--- src/rtl/pe_out_collector.sv ---
// Output drain for a PE column: keeps stride-grid window positions, rounds/saturates them,
// tags them with output row/col and queues them behind a valid/ready FIFO. Optional macro: COLLECTOR_RELU_EN.
`ifndef KERNEL_SIZE
`define KERNEL_SIZE 3
`endif
`ifndef FM_SIZE
`define FM_SIZE 4
`endif
`ifndef PADDING
`define PADDING 0
`endif
`ifndef STRIDE
`define STRIDE 1
`endif
`ifndef OUTPUT_DSP_WIDTH
`define OUTPUT_DSP_WIDTH 48
`endif

module pe_out_collector #(
    parameter int KERNEL_SIZE = `KERNEL_SIZE,
    parameter int FM_SIZE     = `FM_SIZE,
    parameter int PADDING     = `PADDING,
    parameter int STRIDE      = `STRIDE,
    parameter int OUT_WIDTH   = 16,
    parameter int FRAC_SHIFT  = 0,
    parameter int FIFO_DEPTH  = 8,
    localparam int W        = FM_SIZE + 2*PADDING - KERNEL_SIZE + 1,
    localparam int OUT_SIZE = ((FM_SIZE - KERNEL_SIZE + 2*PADDING)/STRIDE) + 1,
    localparam int TW       = (OUT_SIZE > 1) ? $clog2(OUT_SIZE) : 1
) (
    input  logic                          i_clk,
    input  logic                          i_rst,
    input  logic                          i_en,
    input  logic signed [`OUTPUT_DSP_WIDTH-1:0] i_data,
    output logic                          o_valid,
    input  logic                          i_ready,
    output logic signed [OUT_WIDTH-1:0]   o_data,
    output logic [TW-1:0]                 o_row,
    output logic [TW-1:0]                 o_col,
    output logic                          o_last,
    output logic                          o_frame_done,
    output logic                          o_overflow
);
    localparam int DW = `OUTPUT_DSP_WIDTH;
    localparam int CW = (W > 1) ? $clog2(W) : 1;
    localparam int PW = (STRIDE > 1) ? $clog2(STRIDE) : 1;
    localparam int AW = $clog2(FIFO_DEPTH);

    localparam logic [CW-1:0] POS_MAX = CW'(W - 1);
    localparam logic [PW-1:0] PH_MAX  = PW'(STRIDE - 1);
    localparam logic [TW-1:0] TAG_MAX = TW'(OUT_SIZE - 1);

    localparam logic signed [DW:0] RND =
        (FRAC_SHIFT > 0) ? ((DW+1)'(1) << ((FRAC_SHIFT > 0) ? FRAC_SHIFT - 1 : 0)) : '0;
    localparam logic signed [DW:0] SAT_MAX = {{(DW+2-OUT_WIDTH){1'b0}}, {(OUT_WIDTH-1){1'b1}}};
    localparam logic signed [DW:0] SAT_MIN = {{(DW+2-OUT_WIDTH){1'b1}}, {(OUT_WIDTH-1){1'b0}}};

    logic [CW-1:0] pos_r, pos_c;
    logic [PW-1:0] ph_r, ph_c;
    logic [TW-1:0] out_r, out_c;

    // Raster counters; phase/output counters track pos mod STRIDE and pos/STRIDE without dividers.
    always_ff @(posedge i_clk or posedge i_rst) begin
        if (i_rst) begin
            pos_r <= '0; pos_c <= '0;
            ph_r  <= '0; ph_c  <= '0;
            out_r <= '0; out_c <= '0;
        end else if (i_en) begin
            if (pos_c == POS_MAX) begin
                pos_c <= '0; ph_c <= '0; out_c <= '0;
                if (pos_r == POS_MAX) begin
                    pos_r <= '0; ph_r <= '0; out_r <= '0;
                end else begin
                    pos_r <= pos_r + 1'b1;
                    if (ph_r == PH_MAX) begin
                        ph_r  <= '0;
                        out_r <= out_r + 1'b1;
                    end else begin
                        ph_r <= ph_r + 1'b1;
                    end
                end
            end else begin
                pos_c <= pos_c + 1'b1;
                if (ph_c == PH_MAX) begin
                    ph_c  <= '0;
                    out_c <= out_c + 1'b1;
                end else begin
                    ph_c <= ph_c + 1'b1;
                end
            end
        end
    end

    logic accept;
    logic signed [DW:0] ext, rounded, shifted;
    logic [OUT_WIDTH-1:0] sat_val;

    // One extra bit of headroom so the rounding add cannot wrap.
    always_comb begin
        accept  = i_en && (ph_r == '0) && (ph_c == '0);
        ext     = {i_data[DW-1], i_data};
        rounded = ext + RND;
        shifted = rounded >>> FRAC_SHIFT;
        if (shifted > SAT_MAX)
            sat_val = SAT_MAX[OUT_WIDTH-1:0];
        else if (shifted < SAT_MIN)
            sat_val = SAT_MIN[OUT_WIDTH-1:0];
        else
            sat_val = shifted[OUT_WIDTH-1:0];
`ifdef COLLECTOR_RELU_EN
        if (sat_val[OUT_WIDTH-1])
            sat_val = '0;
`endif
    end

    logic                 s1_valid, s1_last;
    logic [OUT_WIDTH-1:0] s1_data;
    logic [TW-1:0]        s1_row, s1_col;

    always_ff @(posedge i_clk or posedge i_rst) begin
        if (i_rst) begin
            s1_valid <= 1'b0;
            s1_data  <= '0;
            s1_row   <= '0;
            s1_col   <= '0;
            s1_last  <= 1'b0;
        end else begin
            s1_valid <= accept;
            if (accept) begin
                s1_data <= sat_val;
                s1_row  <= out_r;
                s1_col  <= out_c;
                s1_last <= (out_r == TAG_MAX) && (out_c == TAG_MAX);
            end
        end
    end

    logic [OUT_WIDTH-1:0] mem_data [FIFO_DEPTH];
    logic [TW-1:0]        mem_row  [FIFO_DEPTH];
    logic [TW-1:0]        mem_col  [FIFO_DEPTH];
    logic                 mem_last [FIFO_DEPTH];
    logic [AW:0]          wr_ptr, rd_ptr;
    logic                 empty, full, push, pop;

    // Upstream cannot stall, so a full FIFO without a pop this cycle loses the sample.
    always_comb begin
        empty = (wr_ptr == rd_ptr);
        full  = (wr_ptr[AW] != rd_ptr[AW]) && (wr_ptr[AW-1:0] == rd_ptr[AW-1:0]);
        pop   = !empty && i_ready;
        push  = s1_valid && (!full || pop);
    end

    always_ff @(posedge i_clk) begin
        if (push) begin
            mem_data[wr_ptr[AW-1:0]] <= s1_data;
            mem_row[wr_ptr[AW-1:0]]  <= s1_row;
            mem_col[wr_ptr[AW-1:0]]  <= s1_col;
            mem_last[wr_ptr[AW-1:0]] <= s1_last;
        end
    end

    always_ff @(posedge i_clk or posedge i_rst) begin
        if (i_rst) begin
            wr_ptr       <= '0;
            rd_ptr       <= '0;
            o_overflow   <= 1'b0;
            o_frame_done <= 1'b0;
        end else begin
            if (push)
                wr_ptr <= wr_ptr + 1'b1;
            if (pop)
                rd_ptr <= rd_ptr + 1'b1;
            if (s1_valid && !push)
                o_overflow <= 1'b1;
            o_frame_done <= pop && mem_last[rd_ptr[AW-1:0]];
        end
    end

    // Head fields are forced to zero when empty so reset and idle present a clean bus.
    always_comb begin
        o_valid = !empty;
        o_data  = o_valid ? mem_data[rd_ptr[AW-1:0]] : '0;
        o_row   = o_valid ? mem_row[rd_ptr[AW-1:0]]  : '0;
        o_col   = o_valid ? mem_col[rd_ptr[AW-1:0]]  : '0;
        o_last  = o_valid ? mem_last[rd_ptr[AW-1:0]] : 1'b0;
    end

endmodule

--- config.mk ---
export PLATFORM = ihp-sg13g2
export DESIGN_NAME = pe_out_collector
export DESIGN_NICKNAME = d
export VERILOG_FILES = /design/src/rtl/pe_out_collector.sv
export SDC_FILE = /design/constraint.sdc
export NUM_CORES = 1
export LEC_CHECK = 0
export BUFFER_PORTS_ARGS = -buffer_cell sg13g2_buf_4
export CORE_MARGIN = 20
export CORE_UTILIZATION = 53
export DETAILED_ROUTE_END_ITERATION = 8
export GPL_ROUTABILITY_DRIVEN = 0
export PLACE_DENSITY = 0.75
export SETUP_SLACK_MARGIN = 0.2
export SYNTH_ARGS = -nofsm -noshare
export SYNTH_HDL_FRONTEND = slang
export SYNTH_SLANG_ARGS = --single-unit
--- constraint.sdc ---
create_clock -name i_clk -period 1.7 [get_ports i_clk]
set_clock_uncertainty 0.15 [all_clocks]
set_input_delay 0.255 -clock i_clk [delete_from_list [all_inputs] [get_ports i_clk]]
set_output_delay 0.255 -clock i_clk [all_outputs]
set_load 0.005 [all_outputs]
--- ihp-sg13g2_excerpts/config.mk ---
# Excerpt of ihp-sg13g2/config.mk
# A value set with ?= is a default, which the design's own settings replace.
export DONT_USE_CELLS += \
sg13g2_lgcp_1 \
sg13g2_sighold \
sg13g2_slgcp_1 \
sg13g2_dfrbp_2
export CORE_MARGIN ?= 17.5
export PLACE_DENSITY ?= 0.65
export MIN_ROUTING_LAYER    ?= Metal2
export MAX_ROUTING_LAYER    ?= Metal5
--- ihp-sg13g2_excerpts/tech.lef ---
# Excerpt of ihp-sg13g2/lef/sg13g2_tech.lef
LAYER Metal2
  TYPE ROUTING ;
  DIRECTION VERTICAL ;
  PITCH 0.48 ;
  WIDTH 0.20 ;
END Metal2
LAYER Metal3
  TYPE ROUTING ;
  DIRECTION HORIZONTAL ;
  PITCH 0.42 ;
  WIDTH 0.20 ;
END Metal3
LAYER Metal4
  TYPE ROUTING ;
  DIRECTION VERTICAL ;
  PITCH 0.48 ;
  WIDTH 0.20 ;
END Metal4
LAYER Metal5
  TYPE ROUTING ;
  DIRECTION HORIZONTAL ;
  PITCH 0.42 ;
  WIDTH 0.20 ;
END Metal5
# Excerpt of ihp-sg13g2/lef/sg13g2_stdcell.lef
SITE CoreSite
  CLASS CORE ;
  SIZE 0.48 BY 3.78 ;
END CoreSite
--- ihp-sg13g2_excerpts/setRC.tcl ---
# Excerpt of ihp-sg13g2/setRC.tcl
# Resistance in kohm and capacitance in pF, per um of wire. Final timing uses extracted values instead.
set_layer_rc -layer Metal2 -resistance 2.53519E-03 -capacitance 1.69121E-04
set_layer_rc -layer Metal3 -resistance 1.54329E-03 -capacitance 1.82832E-04
set_layer_rc -layer Metal4 -resistance 6.31424E-04 -capacitance 1.66454E-04
set_layer_rc -layer Metal5 -resistance 6.84051E-04 -capacitance 8.57431E-05
set_wire_rc -signal -resistance 2.07259E-03 -capacitance 1.73072E-04
set_wire_rc -clock -resistance 2.48603E-03 -capacitance 1.44812E-04
--- ihp-sg13g2_excerpts/cells.lib ---
/* Excerpt of the cell library that the flow read, with its values unchanged. Cells: for some kinds
   of gate, the type with the most total area after synthesis of the first run. Some cells of the
   worst setup path after synthesis of the first run are included. Delay tables are given for some
   arcs of that path, cut to the rows and columns near its slews and loads. Where several tables fit
   an arc's edges, the slowest sets its delay; tables that set no delay on this path are left out.
   Further tables are examples, with their first few index points only. Everything else is left out.
   */
/* ihp-sg13g2/lib/sg13g2_stdcell_typ_1p20V_25C.lib */
library (sg13g2_stdcell_typ_1p20V_25C) {
  delay_model : table_lookup;
  capacitive_load_unit (1,pf);
  leakage_power_unit : "1pW";
  time_unit : "1ns";
  voltage_unit : "1V";
  nom_temperature : 25;
  nom_voltage : 1.2;
  operating_conditions (sg13g2_stdcell_typ_1p20V_25C) {
    process : 1;
    temperature : 25;
    voltage : 1.2;
  }
  lu_table_template (TIMING_DELAY_7x7ds1) {
    variable_1 : input_net_transition;
    variable_2 : total_output_net_capacitance;
  }
  power_lut_template (passive_POWER_7x1ds1) {
    variable_1 : input_transition_time;
  }
  cell (sg13g2_a21oi_1) {
    area : 9.072;
    pin (Y) {
      direction : "output";
      function : "!((A1*A2)+B1)";
      max_capacitance : 0.3;
      timing () {
        related_pin : "A2";
        timing_sense : negative_unate;
        timing_type : combinational;
        cell_fall (TIMING_DELAY_7x7ds1) {
          index_1 ("0.0186, 0.0966");
          index_2 ("0.001, 0.0234");
          values ( \
            "0.0437264, 0.138243", \
            "0.0725252, 0.175583" \
          );
        }
      }
    }
    pin (A1) {
      direction : "input";
      capacitance : 0.00301392;
    }
    pin (A2) {
      direction : "input";
      capacitance : 0.00304949;
    }
    pin (B1) {
      direction : "input";
      capacitance : 0.00287829;
    }
  }
  cell (sg13g2_buf_2) {
    area : 9.072;
    pin (X) {
      direction : "output";
      function : "A";
      max_capacitance : 0.6;
      timing () {
        related_pin : "A";
        timing_sense : positive_unate;
        timing_type : combinational;
        cell_rise (TIMING_DELAY_7x7ds1) {
          index_1 ("0.0186, 0.0966, 0.174, 0.3294");
          index_2 ("0.0468, 0.078, 0.1296");
          values ( \
            "0.126202, 0.169967, 0.241918", \
            "0.164723, 0.20844, 0.280341", \
            "0.190429, 0.234213, 0.306203", \
            "0.229717, 0.272788, 0.344359" \
          );
        }
      }
    }
    pin (A) {
      direction : "input";
      capacitance : 0.00261926;
    }
  }
  cell (sg13g2_dfrbpq_1) {
    area : 48.9888;
    cell_leakage_power : 510.516;
    pin (Q) {
      direction : "output";
      function : "IQ";
      max_capacitance : 0.3;
    }
    pin (CLK) {
      direction : "input";
      capacitance : 0.00276968;
      internal_power () {
        rise_power (passive_POWER_7x1ds1) {
          index_1 ("0.0186, 0.0966");
          values ( \
            "0.0110468, 0.0106605" \
          );
        }
      }
    }
    pin (D) {
      direction : "input";
      capacitance : 0.00141962;
    }
    pin (RESET_B) {
      direction : "input";
      capacitance : 0.00508666;
    }
    ff (IQ,IQN) {
      clear : "RESET_B'";
      clocked_on : "CLK";
      next_state : "D";
    }
  }
  cell (sg13g2_mux4_1) {
    area : 38.1024;
    cell_leakage_power : 464.975;
    pin (X) {
      direction : "output";
      function : "(A0*(!S0*!S1))+(A1*(S0*!S1))+(A2*(!S0*S1))+(A3*(S0*S1))";
      max_capacitance : 0.3;
      timing () {
        related_pin : "S0";
        timing_sense : negative_unate;
        timing_type : combinational;
        when : "(A2 * !A3 * S1)";
        cell_fall (TIMING_DELAY_7x7ds1) {
          index_1 ("0.174, 0.3294, 0.6408");
          index_2 ("0.001, 0.0234, 0.039");
          values ( \
            "0.259685, 0.3404, 0.380296", \
            "0.296848, 0.377372, 0.417106", \
            "0.352369, 0.433161, 0.472763" \
          );
        }
      }
    }
    pin (A0) {
      direction : "input";
      capacitance : 0.0027824;
    }
    pin (A1) {
      direction : "input";
      capacitance : 0.00275974;
    }
    pin (A2) {
      direction : "input";
      capacitance : 0.00278105;
    }
    pin (A3) {
      direction : "input";
      capacitance : 0.00284281;
    }
    pin (S0) {
      direction : "input";
      capacitance : 0.00824878;
    }
    pin (S1) {
      direction : "input";
      capacitance : 0.00501805;
    }
  }
  cell (sg13g2_nand2_1) {
    area : 7.2576;
    cell_leakage_power : 81.2456;
    pin (Y) {
      direction : "output";
      function : "!(A*B)";
      max_capacitance : 0.3;
    }
    pin (A) {
      direction : "input";
      capacitance : 0.00288593;
    }
    pin (B) {
      direction : "input";
      capacitance : 0.00297812;
    }
  }
  cell (sg13g2_nand2b_1) {
    area : 9.072;
    pin (Y) {
      direction : "output";
      function : "!(!A_N*B)";
      max_capacitance : 0.3;
      timing () {
        related_pin : "B";
        timing_sense : negative_unate;
        timing_type : combinational;
        cell_rise (TIMING_DELAY_7x7ds1) {
          index_1 ("0.0186, 0.0966");
          index_2 ("0.001, 0.0234");
          values ( \
            "0.0261567, 0.0904872", \
            "0.0523392, 0.133828" \
          );
        }
      }
    }
    pin (A_N) {
      direction : "input";
      capacitance : 0.00224218;
    }
    pin (B) {
      direction : "input";
      capacitance : 0.00302537;
    }
  }
  cell (sg13g2_o21ai_1) {
    area : 9.072;
    cell_leakage_power : 126.64;
    pin (Y) {
      direction : "output";
      function : "!((A1+A2)*B1)";
      max_capacitance : 0.3;
    }
    pin (A1) {
      direction : "input";
      capacitance : 0.00337155;
    }
    pin (A2) {
      direction : "input";
      capacitance : 0.0033406;
    }
    pin (B1) {
      direction : "input";
      capacitance : 0.00320963;
    }
  }
}
Yosys cells after proc, flatten, opt, wreduce, memory -nomap -nowiden
Memories as Yosys holds them, arrays and structs flattened.
Index checks and enable logic that the tools add are counted.
Widths: inputs -> output; s select.
- memories: 4
- bits in read-only memories: 0
- RAM bits: 152
- register bits after elaboration: 36
- bits of input ports: 52
- bits in latches: 0
- memories (memory ; depth ; width ; read ports ; clocked after memory_dff ; write ports ; line ; text):
    mem_data ; 8 ; 16 ; 1 ; 0 ; 1 ; 138 ; logic [OUT_WIDTH-1:0] mem_data [FIFO_DEPTH];
    mem_col ; 8 ; 1 ; 1 ; 0 ; 1 ; 140 ; logic [TW-1:0] mem_col [FIFO_DEPTH];
    mem_last ; 8 ; 1 ; 1 ; 0 ; 1 ; 141 ; logic mem_last [FIFO_DEPTH];
    mem_row ; 8 ; 1 ; 1 ; 0 ; 1 ; 139 ; logic [TW-1:0] mem_row [FIFO_DEPTH];
- multiply operators: 0
- add/subtract/negate cells: 8
- bitwise operators: 2
- reduce and logical (&&, ||, !) cells: 15
- muxes and demuxes: 18
- equal/unequal tests: 5
- divide/modulo/power cells: 0
- shifts and indexed selects: 0
- order comparisons: 2
- operators with widths (kind ; count):
    $gt 48x16->1 const B ; 1
    $lt 48x16->1 const B ; 1
    $mux 16 ; 3
    $mux 1 ; 15
    $add 4x1->4 const B ; 2
    $logic_and 1x1->1 ; 8
    $add 1x1->1 const B ; 6
    $eq 4x4->1 ; 1
    $ne 2x2->1 const B ; 2
    $reduce_and 2->1 ; 2
    $eq 3x3->1 ; 1
    $logic_not 1->1 ; 3
    $reduce_and 3->1 ; 1
    $not 1->1 ; 2
    $logic_or 1x1->1 ; 1
    $ne 1x1->1 ; 1

Logic depth before layout (Yosys ltp)
Gate-level depths: netlist of the first run.
- depth in word-level cells: 7
- gate-level depth with buffers: 10

Worst setup path before layout of the first run
OpenSTA, ideal clock, no wires.
- path type: register -> output
- from: register rd_ptr[0]
- to: output port o_data[14]
- data arrival time: 1.065 ns
- path slack: 0.230 ns
- stages on the path, launching flop included: 7
- path buffers: 3
- cell sequence: dfrbpq_1 -> buf_8 -> buf_2 -> buf_2 -> mux4_1 -> nand2b_1 -> a21oi_1
- longest elaborated chain between the ends: 2
- elaborated cells between the ends (all ways): 3
- those cells by class: eq/ne (1); mux (1); memory (1)
- ends and longest elaborated chain (item ; line ; text):
    from (decl) ; 142 ; logic [AW:0] wr_ptr, rd_ptr;
    from (signal assigned) ; 172 ; rd_ptr <= rd_ptr + 1'b1;
    $mem_v2 8x16 / $eq 4x4->1 (equally long branches) ; - ;
    $mux 16 (*) ; 182 ; o_data = o_valid ? mem_data[rd_ptr[AW-1:0]] : '0;
    to (decl) ; 37 ; output logic signed [OUT_WIDTH-1:0] o_data,
Mark *: on every way between the ends. The rest lies on a longest branch, timed or not.

Worst setup path in the final report of the first run
- from: register rd_ptr[0]
- to: register wr_ptr[1]
- longest elaborated chain between the ends: 5
- elaborated cells between the ends (all ways): 8
- those cells by class: eq/ne (2); reduce/logical (6)
- ends and longest elaborated chain (item ; line ; text):
    $eq 4x4->1 / $eq 3x3->1 (equally long branches) ; 147, 148 ;
    $logic_not 1->1 / $logic_and 1x1->1 (equally long branches) ; 149, 148 ;
    $logic_and 1x1->1 / $logic_not 1->1 (equally long branches) ; 149, 150 ;
    $logic_or 1x1->1 (*) ; 150 ; push = s1_valid && (!full || pop);
    $logic_and 1x1->1 (*) ; 150 ;
    to (signal assigned) ; 170 ; wr_ptr <= wr_ptr + 1'b1;
    to (decl) ; 142 ;
Marked as above.
A chain may end at the register's enable or synchronous reset.

Use of the excerpt's cells after synthesis of the first run
- cells by type (cell ; count ; total area (um^2)):
    dfrbpq_1 ; 186 ; 9111.9
    mux4_1 ; 38 ; 1447.9
    o21ai_1 ; 159 ; 1442.4
    nand2_1 ; 177 ; 1284.6
    nand2b_1 ; 56 ; 508.0
    a21oi_1 ; 20 ; 181.4
    buf_2 ; 12 ; 108.9
    types not in the excerpt (21) ; 156 ; 1981.3
    total ; 804 ; 16066.5

Cell delays on the worst setup path before layout of the first run
OpenSTA, ideal clock, no wires.
- path type: register -> output
- launch clock arrival: 0.0000 ns
- arcs (cell ; pins ; transitions ; slew at the input (ns) ; load capacitance (pF) ; cell delay (ns) ; output arrival (ns)):
    dfrbpq_1 ; CLK to Q ; rise to rise ; 0.0000 ; 0.0087 ; 0.1698 ; 0.1698
    buf_8 ; A to X ; rise to rise ; 0.0467 ; 0.0303 ; 0.0810 ; 0.2508
    buf_2 ; A to X ; rise to rise ; 0.0297 ; 0.0771 ; 0.1742 ; 0.4249
    buf_2 ; A to X ; rise to rise ; 0.1652 ; 0.0983 ; 0.2596 ; 0.6846
    mux4_1 ; S0 to X ; rise to fall ; 0.2086 ; 0.0029 ; 0.2748 ; 0.9594
    nand2b_1 ; B to Y ; fall to rise ; 0.0409 ; 0.0031 ; 0.0401 ; 0.9995
    a21oi_1 ; A2 to Y ; rise to fall ; 0.0316 ; 0.0050 ; 0.0656 ; 1.0652
- data arrival time: 1.0652 ns
- data required time: 1.2950 ns
- path slack: 0.2298 ns

==> impl_results.md, run 1 <==
* Status: finished with violations
* Failing checks: fanout limit, setup timing
* Source of the worst hold timing path: pos_r
* Final hold violation count at 0
* Number of nets at the end of the flow at 1241
* Total of flip-flops plus latches after synthesis at 186
* Cells taking the most area after synthesis: dfrbpq_1 (57%), mux4_1 (9.0%), o21ai_1 (9.0%)
* Clock net sink count at approximately 190
* Clock tree from TritonCTS: done
* Power consumption at 20.9 mW
* VDD IR-drop max at 28.0 mV
* Worst-case clock buffer depth at 3
* Count of cell types in the netlist at 28
* Sequential cell area in the final layout at between 0.009 and 0.01 mm²
* R2R Path End: wr_ptr[1]
* Overall die height at between 200 and 250 µm
* Critical path peak fanout at 6
* Post-Route Utilization at between 70% and 80%
* Number of max-fanout violations in the final report at 1
* Seq/Total Area, Yosys at around 57%
* Final period demand of the worst path at 1.97 ns
* Total grt overflow at 0
* Netlist area before placement at 0.0161 mm²
* Overall track demand over capacity in global routing at 10.6%
* Initial antenna violation count at 0
* Largest net degree at the start of global routing at 17
* CP arrival at just over 2 ns
* Clock root buffer master: buf_8
* Io pins at 74
* Horiz. Die Dim at 214 µm
* Final setup viols at 150
* Total power per unit cell area at just over 900 mW/mm²
* Final cycle utilization of the critical path at 116%
* Static leakage at between 600 and 700 nW
* Setup slack on the worst flop-to-flop path at -0.27 ns
* Clock-pin slew on the worst setup and hold paths at 0.03 ns
* Layout cell share with drive strength beyond 1 at around a third
* RSZ-0062 raised after global routing: yes
* Sum of negative setup slack at -15.51 ns
* First-pass iteration count of the detailed router at 4
* Critical path endpoint category: register
* Launch point of the worst reg-to-reg path: rd_ptr[0]
* Worst setup slack after layout at -0.267 ns
* Proportion of netlist area held by the largest area contributor at 56.7%
* Starting utilization of the core area at a little over half
* Wire length of the first global-routing pass at 54900 µm
* Antenna-violating nets left at 0
* Post-Synthesis Mean Instance Area at about 20 µm²
* Area Growth Syn to Fin at 39.9%
* Vias in the first global route at 7451
* Standard-cell rows at 45
* Initial detailed-routing violation count at around 580
* Synth warn at 1
* ANT cells at 0
* CP startpoint kind: register
* Relative slew slack at 89.3%
* Fillers at 1015
* H-tree levels at 5
* Total wire length at just over 40000 µm
* Floorplan die area at roughly 0.046 mm²
* Worst skew pair latency at between 0.3 and 0.4 ns
* Hold-critical path depth at 1
* Max-cap violations at 0
* Pre-CTS worst setup slack at between 0.05 and 0.06 ns
* HPWL after detailed placement at about 24000 µm
* Routed wire length per instance at 34.4 µm
* Hold path endpoint: pos_r
* Post-Syn Instances at approximately 800
* Detailed-route via count at roughly 8000
* Achievable clock frequency at 0.508 GHz
* Worst Setup Path Type: register to register
* Synth Flop Type: dfrbpq_1
* Number of CTS-inserted buffers at 49
* Kind of path behind the tightest hold check: register to register
* Worst reg2reg path depth at 13
* Actual transition at the worst max-transition pin at ~0.27 ns
* Detail-routed via count per cell at 6.56
* Number of well taps at 0
* Worst path required time at around 1.8 ns
* Area inside the core boundary at 0.0296 mm²
* Total area of multi-input combinational cells at about 0.0067 mm²
* Detailed-route DRC error count at 0
* Post-synth top area cell: dfrbpq_1
* Number of buffer cells added on primary ports at 73
* Max-slew violation count at 0
[stage by stage]
| step | hold WS [ns] | std cells | cell area [µm²] |
|---|---|---|---|
| after floorplan | 0.109 | 955 | 17200 |
| after global placement | 0.121 | 1060 | 18200 |
| after detailed placement | 0.124 | 1060 | 18200 |
| after CTS | 0.0230 | 1168 | 22000 |
| after global routing | 0.150 | 1193 | 22500 |
| final | 0.132 | 1193 | 22500 |
[state kept, by name, indices dropped and copies added, names as in the netlist, 4 cells and up]
register / flops
mem_data: 128
s1_data: 16
mem_col: 8
mem_last: 8
mem_row: 8
rd_ptr: 4
wr_ptr: 4
[per-layer routing]
metal / up-vias / GRT usage, % / routed length, µm
Metal1: 3601 / - / -
Metal2: 3733 / 27.0 / 20400
Metal3: 493 / 16.5 / 17100
Metal4: 2 / 0.0682 / 3490
Metal5: - / 0 / 20
[layout make-up]
cell class                      count  share of cell area, %
Clock buffer                       49                   6.69
Clock inverter                      6                  0.145
Inverter                            6                  0.202
Multi-Input combinational cell    547                   29.6
Sequential cell                   186                   40.5
Tie cell                          152                   4.91
Timing Repair Buffer              247                   17.9
[synth_stat cells (all sizes together), types with 6 or more instances]
library cell  instances
nor4                  9
nand2               177
nor2                 23
inv                   6
mux4                 38
mux2                 23
xnor2                11
nand4                 6
o21ai               159
a21oi                20
nand2b               56
dfrbpq              186
buf                  64
[worst max-delay path, cell delays in order, from the launching register on]
cell and delay [ns]:
dfrbpq_2 0.23, xnor2_1 0.17, buf_1 0.11, nand3_1 0.18, buf_1 0.15, o21ai_1 0.20, buf_1 0.14, buf_1 0.08
buf_1 0.06, buf_1 0.07, buf_1 0.09, buf_2 0.09, o21ai_1 0.07, nand2_1 0.06
[kinds of logic after synthesis]
family                    synth area share [%]
buffers and inverters                     5.57
other                                   0.0452
and+or+nand+nor                           14.6
DFF                                       56.7
AOI/OAI and AO/OA                         10.3
xor gates and xnor gates                  1.17
muxes                                     11.6
[report_power, final]
part	total (mW)	internal [mW]	switching (mW)
Sequential	9.42	8.45	0.970
Clock	4.23	2.80	1.43
Combinational	7.27	4.01	3.27
[placed cells by master (no fill, tap or decap), types with 38 or more instances in the layout]
cell,netlist,final
nand2_2,0,134
mux4_1,38,38
nand2b_1,56,56
o21ai_1,159,159
dfrbpq_1,186,184
buf_8,17,86
tiehi,1,152
nand2_1,177,43
buf_1,30,57
buf_4,3,78
[timing repair]
action | 4_1_cts | 5_1_grt
setup buffers | 34 | 24
hold endpoints to repair | 21 | 1
pin swaps | 82 | 26
hold buffers | 19 | 1
setup endpoints to repair | 130 | 190
gates resized for setup | 283 | 48
[how the worst max path moves through the flow]
stage | endpoint | from | slack, ns
global placement | mem_data[0][12] | i_ready | 0.07
finish | wr_ptr[1] | rd_ptr[0] | -0.27
CTS | o_data[13] | rd_ptr[0] | -0.02
detailed placement | mem_data[0][13] | rd_ptr[3] | 0.05
floorplan | o_data[14] | rd_ptr[0] | 0.23
global route | wr_ptr[1] | rd_ptr[0] | -0.30
No activity file was read; power rests on OpenSTA's default activity.
==> inputs of run 2 (changes only) <==
--- a/config.mk
+++ b/config.mk
@@ -8,9 +8,11 @@
 export BUFFER_PORTS_ARGS = -buffer_cell sg13g2_buf_4
 export CORE_MARGIN = 20
 export CORE_UTILIZATION = 53
+export CTS_BUF_LIST = sg13g2_buf_4
+export CTS_CLUSTER_SIZE = 4
 export DETAILED_ROUTE_END_ITERATION = 8
 export GPL_ROUTABILITY_DRIVEN = 0
-export PLACE_DENSITY = 0.75
+export PLACE_DENSITY = 0.74
 export SETUP_SLACK_MARGIN = 0.2
 export SYNTH_ARGS = -nofsm -noshare
 export SYNTH_HDL_FRONTEND = slang
==> run 2 against run 1 <==
  * The run still ends with fanout limit, setup timing unresolved
  * Global-route usage is 1.5 points lower
  * Sequential cell count stayed put
  * Die area stayed put
  * Hold slack worse by 0.068 ns
  * Cell area is 9.2% lower
  * Via count is 13% lower
  * Maximum frequency is 12% higher
  * Critical path type is now register to output port
  * Critical endpoint is now o_data[15]
  * Highest routed layer unchanged
==> impl_results.md, run 2 (synthesis results as in run 1) <==
* Setup slack on the worst flop-to-flop path at 0.09 ns (+0.36 ns)
* Area Growth Syn to Fin at 27.0%
* Area inside the core boundary at 0.0296 mm² (unchanged)
* Ordered list of cells on the worst path: buf_8, buf_16, buf_4, mux4_1, nand2_1, a21oi_2, buf_8
* Standard-cell rows at 45 (unchanged)
* Critical path endpoint category: output port
* Power dissipated by switching net loads at 4.36 mW (-23%)
* Total wire length at 31200 µm (-24%)
* Cell area reported after detailed placement at 0.0182 mm² (about the same)
* Total grt overflow at 0 (unchanged)
* Layout cell share with drive strength beyond 1 at 20.2% (-12 points)
* Floorplan die area at 0.0458 mm² (unchanged)
* Sw Share at 25.3% (-1.8 points)
* Flip-flop count of the largest register, all copies and words added at 128 (unchanged)
* ANT cells at 0 (unchanged)
* Actual transition at the worst max-transition pin at 0.279 ns (+0.0118 ns)
* Beginning of the critical path: rd_ptr[0]
* Clock root buffer master: buf_4
* Number of well taps at 0 (unchanged)
* Detailed-route via count at 6795 (-13%)
* Max-cap violations at 0 (unchanged)
* Final hold violation count at 0 (unchanged)
* Antenna-violating nets left at 0 (unchanged)
* Hold path endpoint: s1_data[7]
* Clock-pin slew on the worst setup and hold paths at 0.04 ns (about the same)
* R2R Path End: mem_data[1][5]
* Horiz. Die Dim at 214 µm (unchanged)
* H-tree levels at 5 (unchanged)
* Number of CTS-inserted buffers at 49 (unchanged)
* Achievable clock frequency at 0.570 GHz (+12%)
* Combinational power share at 34.7% (about the same)
* Wire length of the first global-routing pass at 47900 µm (-13%)
* Worst Setup Path Type: register to output port
* Worst reg2reg path depth at 11 (-2)
* Total power per unit cell area at 844 mW/mm² (-9.3%)
* Internal power at 12.9 mW (-16%)
* Worst setup slack after layout at -0.0539 ns (+0.214 ns)
* Starting utilization of the core area at 54.4% (unchanged)
* Final period demand of the worst path at 1.75 ns (-0.214 ns)
* Failing checks: fanout limit, setup timing
* Detail-routed via count per cell at 5.76 (-12%)
* HPWL after detailed placement at 23200 µm (-3.1%)
* First-pass iteration count of the detailed router at 5 (+1)
* Share of power burned in the clock network at 12.3% (-7.9 points)
* Critical-path top delay cell: mux4_1
* Initial detailed-routing violation count at 306 (-47%)
* Clock tree from TritonCTS: done
* Clock net sink count at 186 (unchanged)
* CP arrival at 1.35 ns (-0.72 ns)
* Worst path required time at 1.29 ns (-0.52 ns)
* Routed wire length per instance at 26.5 µm (-23%)
* Critical path peak fanout at 5 (-1)
* Detailed-route DRC error count at 0 (unchanged)
* Final setup viols at 20 (-87%)
* RSZ-0062 raised after global routing: yes
* Seq pwr share at 53.0% (+8.0 points)
* Vias in the first global route at 7177 (-3.7%)
* Post-Route Utilization at 69.1% (-7.0 points)
* Initial antenna violation count at 0 (unchanged)
* Worst hold slack across all endpoints at 0.0639 ns (-0.0684 ns)
* Leading cell type in the layout, fill and taps excluded: dfrbpq_1
* Hold-critical path depth at 4 (+3)
* Overall track demand over capacity in global routing at 9.08% (-1.5 points)
* Number of buffer cells added on primary ports at 73 (unchanged)
* Source of the worst hold timing path: i_data[18]
* Cell repeated most along the worst path: buf_8
* Final cycle utilization of the critical path at 103% (-13 points)
* CP startpoint kind: register
* Number of nets at the end of the flow at 1227 (-1.1%)
* Status: finished with violations
* Largest net degree at the start of global routing at 17 (unchanged)
* Overall die height at 214 µm (unchanged)
* Max-slew violation count at 0 (unchanged)
* Launch point of the worst reg-to-reg path: rd_ptr[0]
* Kind of path behind the tightest hold check: primary input to register
* Relative slew slack at 88.9% (-0.47 points)
* Static leakage at 728 nW (+6.4%)
* Top library cells by usage in the layout, fill and taps aside: dfrbpq_1 (183), nand2_1 (161), o21ai_1 (159)
* Worst skew pair latency at 0.41 ns (+0.03 ns)
* Maximum single-stage delay on the critical path at 0.25 ns (+0.02 ns)
* VDD IR-drop max at 11.1 mV (-60%)
* Io pins at 74 (unchanged)
* Number of max-fanout violations in the final report at 1 (unchanged)
* Final design instance area without fill at 0.0204 mm² (-9.2%)
* Worst-case clock buffer depth at 3 (unchanged)
==> run 2: changes by cell type in the layout (fill, tap and decap cells not counted), moves of 13 or more <==
cell	previous run	this run
buf_8	86	38
nand2_2	134	16
buf_4	78	138
a21oi_1	1	14
buf_16	31	2
nand2_1	43	161
a21oi_2	19	6
==> run 2: layout make-up <==
type                    instances  area, µm²
tie cells                     152       1100
inverters                       6       32.7
multi-input cells             547       6150
clock buffers                  49        711
repair buffers                233       3260
fillers                      1304       9140
clock inverters                 6       32.7
flip-flops and latches        186       9120
==> run 2: layer usage <==
metal   share of wire [%]  vias to the layer above  wire [µm]  GRT usage [%]
Metal1                  -                     3554          -              -
Metal2                 51                     3093      15900           21.7
Metal3                 46                      144      14400           15.1
Metal4                3.0                        4        925          0.175
Metal5              0.070                        -         22              0
==> run 2: repair_timing <==
item / CTS / global route
resized for setup: 39 / 103
setup endpoints to repair: 159 / 165
endpoints found under the hold margin: 21 / 0
setup buffers: 14 / 27
cloned: 0 / 0
pin swaps: 11 / 9
hold buffers: 19 / 0
==> run 2: worst max path at each step <==
stage / end / slack [ns] / depth (start not counted)
floorplan: o_data[14] / 0.23 / 6
global placement: o_data[15] / 0.04 / 6
detailed placement: o_data[15] / 0.02 / 6
CTS: o_data[15] / -0.07 / 7
global route: o_last / -0.15 / 7
finish: o_data[15] / -0.05 / 7
==> run 2: through the flow <==
step	total power [mW]	setup WS [ns]	instances	TNS, ns
after floorplan	12.6	0.230	955	0
after global placement	14.2	0.0439	1064	0
after detailed placement	14.3	0.0157	1064	0
after CTS	16.7	-0.0692	1152	-0.820
after global routing	18.0	-0.147	1179	-2.56
final	17.2	-0.0539	1179	-0.522
==> run 2: critical path: cells and delay by family (launching register included) <==
| kind | cells | cell delay, ns |
|---|---|---|
| flops | 1 | 0.20 |
| buf+inv | 4 | 0.36 |
| simple gates | 1 | 0.06 |
| mux | 1 | 0.25 |
| compound gates | 1 | 0.08 |
==> run 2: power by group through the flow <==
| stage | Sequential, mW | Clock (mW) | Combinational (mW) |
|---|---|---|---|
| finish | 9.13 | 2.12 | 5.98 |
| detailed placement | 9.17 | 0 | 5.12 |
| CTS | 9.11 | 2.13 | 5.48 |
| global placement | 9.14 | 0 | 5.04 |
| floorplan | 8.89 | 0 | 3.75 |
| global route | 9.25 | 2.31 | 6.44 |
==> inputs of run 3 (changes only) <==
--- a/config.mk
+++ b/config.mk
@@ -7,12 +7,12 @@
 export LEC_CHECK = 0
 export BUFFER_PORTS_ARGS = -buffer_cell sg13g2_buf_4
 export CORE_MARGIN = 20
-export CORE_UTILIZATION = 53
+export CORE_UTILIZATION = 50
 export CTS_BUF_LIST = sg13g2_buf_4
 export CTS_CLUSTER_SIZE = 4
 export DETAILED_ROUTE_END_ITERATION = 8
 export GPL_ROUTABILITY_DRIVEN = 0
-export PLACE_DENSITY = 0.74
+export PLACE_DENSITY = 0.71
 export SETUP_SLACK_MARGIN = 0.2
 export SYNTH_ARGS = -nofsm -noshare
 export SYNTH_HDL_FRONTEND = slang
==> run 3 against run 2 <==
  * The run still ends with fanout limit, setup timing unresolved
  * Total power grew 6.4%
  * Die area grew 4.9%
  * Count of clock-buffer cells in the layout is the same
  * Sequential share of layout area shrank 2.2 points
  * Worst setup slack gained 0.012 ns
  * First-iteration DRC count grew 19%
  * Global-route usage shrank 0.11 points
  * Critical path type unchanged
  * Critical endpoint is now o_last
  * Cell count grew 0.25%
  * Register-to-register slack lost 0.05 ns
  * Hold slack lost 0.025 ns
  * Via count grew 3.1%
==> impl_results.md, run 3 (synthesis results as in run 1) <==
* VDD IR-drop max at 35.8 mV (+220%)
* Clock root buffer master: buf_4
* RSZ-0062 raised after global routing: yes
* First-pass iteration count of the detailed router at 4 (-1)
* Starting utilization of the core area at 51.6% (-2.7 points)
* HPWL after detailed placement at 23700 µm (+1.9%)
* Top library cells by usage in the layout, fill and taps aside: dfrbpq_1 (182), o21ai_1 (159), tiehi (152)
* Static leakage at 796 nW (+9.3%)
* Final period demand of the worst path at 1.74 ns (-0.0117 ns)
* Clock net sink count at 186 (unchanged)
* Wire length of the first global-routing pass at 49400 µm (+3.2%)
* Worst setup slack after layout at -0.0422 ns (+0.0117 ns)
* Number of nets at the end of the flow at 1230 (+0.24%)
* Floorplan die area at 0.0481 mm² (+4.9%)
* Flip-flop count of the largest register, all copies and words added at 128 (unchanged)
* Relative slew slack at 89.0% (+0.15 points)
* Fillers at 1294 (-0.77%)
* Kind of path behind the tightest hold check: primary input to async pin
* Largest net degree at the start of global routing at 17 (unchanged)
* Max-cap violations at 0 (unchanged)
* Routed wire length per instance at 28.8 µm (+8.7%)
* Worst-case clock buffer depth at 3 (unchanged)
* Max-slew violation count at 0 (unchanged)
* Leading cell type in the layout, fill and taps excluded: dfrbpq_1
* Area inside the core boundary at 0.0311 mm² (+5.3%)
* H-tree levels at 5 (unchanged)
* Critical path endpoint category: output port
* Overall track demand over capacity in global routing at 8.97% (-0.11 points)
* Total power per unit cell area at 854 mW/mm² (+1.1%)
* CP startpoint kind: register
* Layout cell share with drive strength beyond 1 at 32.4% (+12 points)
* Worst Setup Path Type: register to output port
* Actual transition at the worst max-transition pin at 0.275 ns (-0.00366 ns)
* Critical path peak fanout at 8 (+3)
* Number of max-fanout violations in the final report at 1 (unchanged)
* Vias in the first global route at 7192 (+0.21%)
* Clock-pin slew on the worst setup and hold paths at 0.05 ns (about the same)
* Failing checks: fanout limit, setup timing
* Total wire length at 34000 µm (+8.9%)
* Worst hold slack across all endpoints at 0.0389 ns (-0.0250 ns)
* ANT cells at 0 (unchanged)
* Detailed-route via count at 7006 (+3.1%)
* Beginning of the critical path: rd_ptr[0]
* Achievable clock frequency at 0.574 GHz (+0.67%)
* Antenna-violating nets left at 0 (unchanged)
* Final setup viols at 13 (-35%)
* Sequential cell area in the final layout at 0.00912 mm² (about the same)
* Initial detailed-routing violation count at 363 (+19%)
* Power consumption at 18.3 mW (+6.4%)
* Final hold violation count at 0 (unchanged)
* Detailed-route DRC error count at 0 (unchanged)
* Number of well taps at 0 (unchanged)
* Total grt overflow at 0 (unchanged)
* Clock tree from TritonCTS: done
* Status: finished with violations
* Worst skew pair latency at 0.41 ns (about the same)
* Final cycle utilization of the critical path at 102% (-0.69 points)
* Io pins at 74 (unchanged)
* Total area of multi-input combinational cells at 0.00666 mm² (+8.2%)
* Number of CTS-inserted buffers at 49 (unchanged)
* Launch point of the worst reg-to-reg path: rd_ptr[0]
* Initial antenna violation count at 0 (unchanged)
* Area Growth Syn to Fin at 33.7%
* Detail-routed via count per cell at 5.93 (+2.8%)
* Horiz. Die Dim at 219 µm (+2.4%)
* Worst path required time at 1.29 ns (about the same)
* Overall die height at 219 µm (+2.4%)
* Number of buffer cells added on primary ports at 73 (unchanged)
* Standard-cell rows at 46 (+2.2%)
* CP arrival at 1.34 ns (about the same)
==> run 3: worst max-delay path: stages, from the launching register on <==
cell	delay [ns]
dfrbpq_2	0.22
buf_16	0.10
buf_4	0.09
mux4_1	0.21
nand2b_1	0.08
a21oi_2	0.10
buf_4	0.12
==> run 3: final cells by class <==
type / count / area share (%)
sequential: 186 / 42.5
multi-input combinational: 547 / 31.0
timing repair buffer: 236 / 17.7
tie: 152 / 5.14
clock buffer: 49 / 3.31
inverter: 6 / 0.211
clock inverter: 6 / 0.152
==> run 3: path summary, 6_finish.rpt <==
check / end / cells past startpoint / slack (ns)
max: o_last / 6 / -0.04
min: s1_data[3] / 2 / 0.04
max reg2reg: mem_data[4][6] / 11 / 0.04
min reg2reg: mem_data[7][5] / 2 / 0.14
max in group asynchronous: o_frame_done / 4 / 0.92
min in group i_clk: mem_data[7][5] / 2 / 0.14
==> run 3: what timing repair did <==
item | CTS | global route
pin swaps | 47 | 60
hold endpoints to repair | 23 | 0
setup buffers | 30 | 20
hold buffers | 19 | 0
endpoints found under the setup margin | 135 | 176
resized for setup | 141 | 181
==> run 3: stage by stage <==
step	instance area (µm²)	setup slack [ns]	utilization, %	std cells	TNS [ns]
after floorplan	17200	0.230	-	955	0
after global placement	18200	0.116	58.5	1058	0
after detailed placement	18200	0.0937	58.5	1058	0
after CTS	20300	-0.0479	65.2	1162	-0.387
after global routing	21500	-0.137	69.0	1182	-2.77
final	21500	-0.0422	69.0	1182	-0.217
==> run 3: per-layer routing <==
metal	track usage, %	vias up	wire (µm)
Metal2	21.0	3249	17300
Metal3	15.2	189	15600
Metal4	0.266	2	1110
Metal1	-	3566	-
Metal5	0	-	21
==> run 3: report_power, final <==
group | internal [mW] | total, mW | switching, mW
Clock | 1.07 | 2.12 | 1.05
Sequential | 8.43 | 9.28 | 0.851
Combinational | 3.99 | 6.94 | 2.95
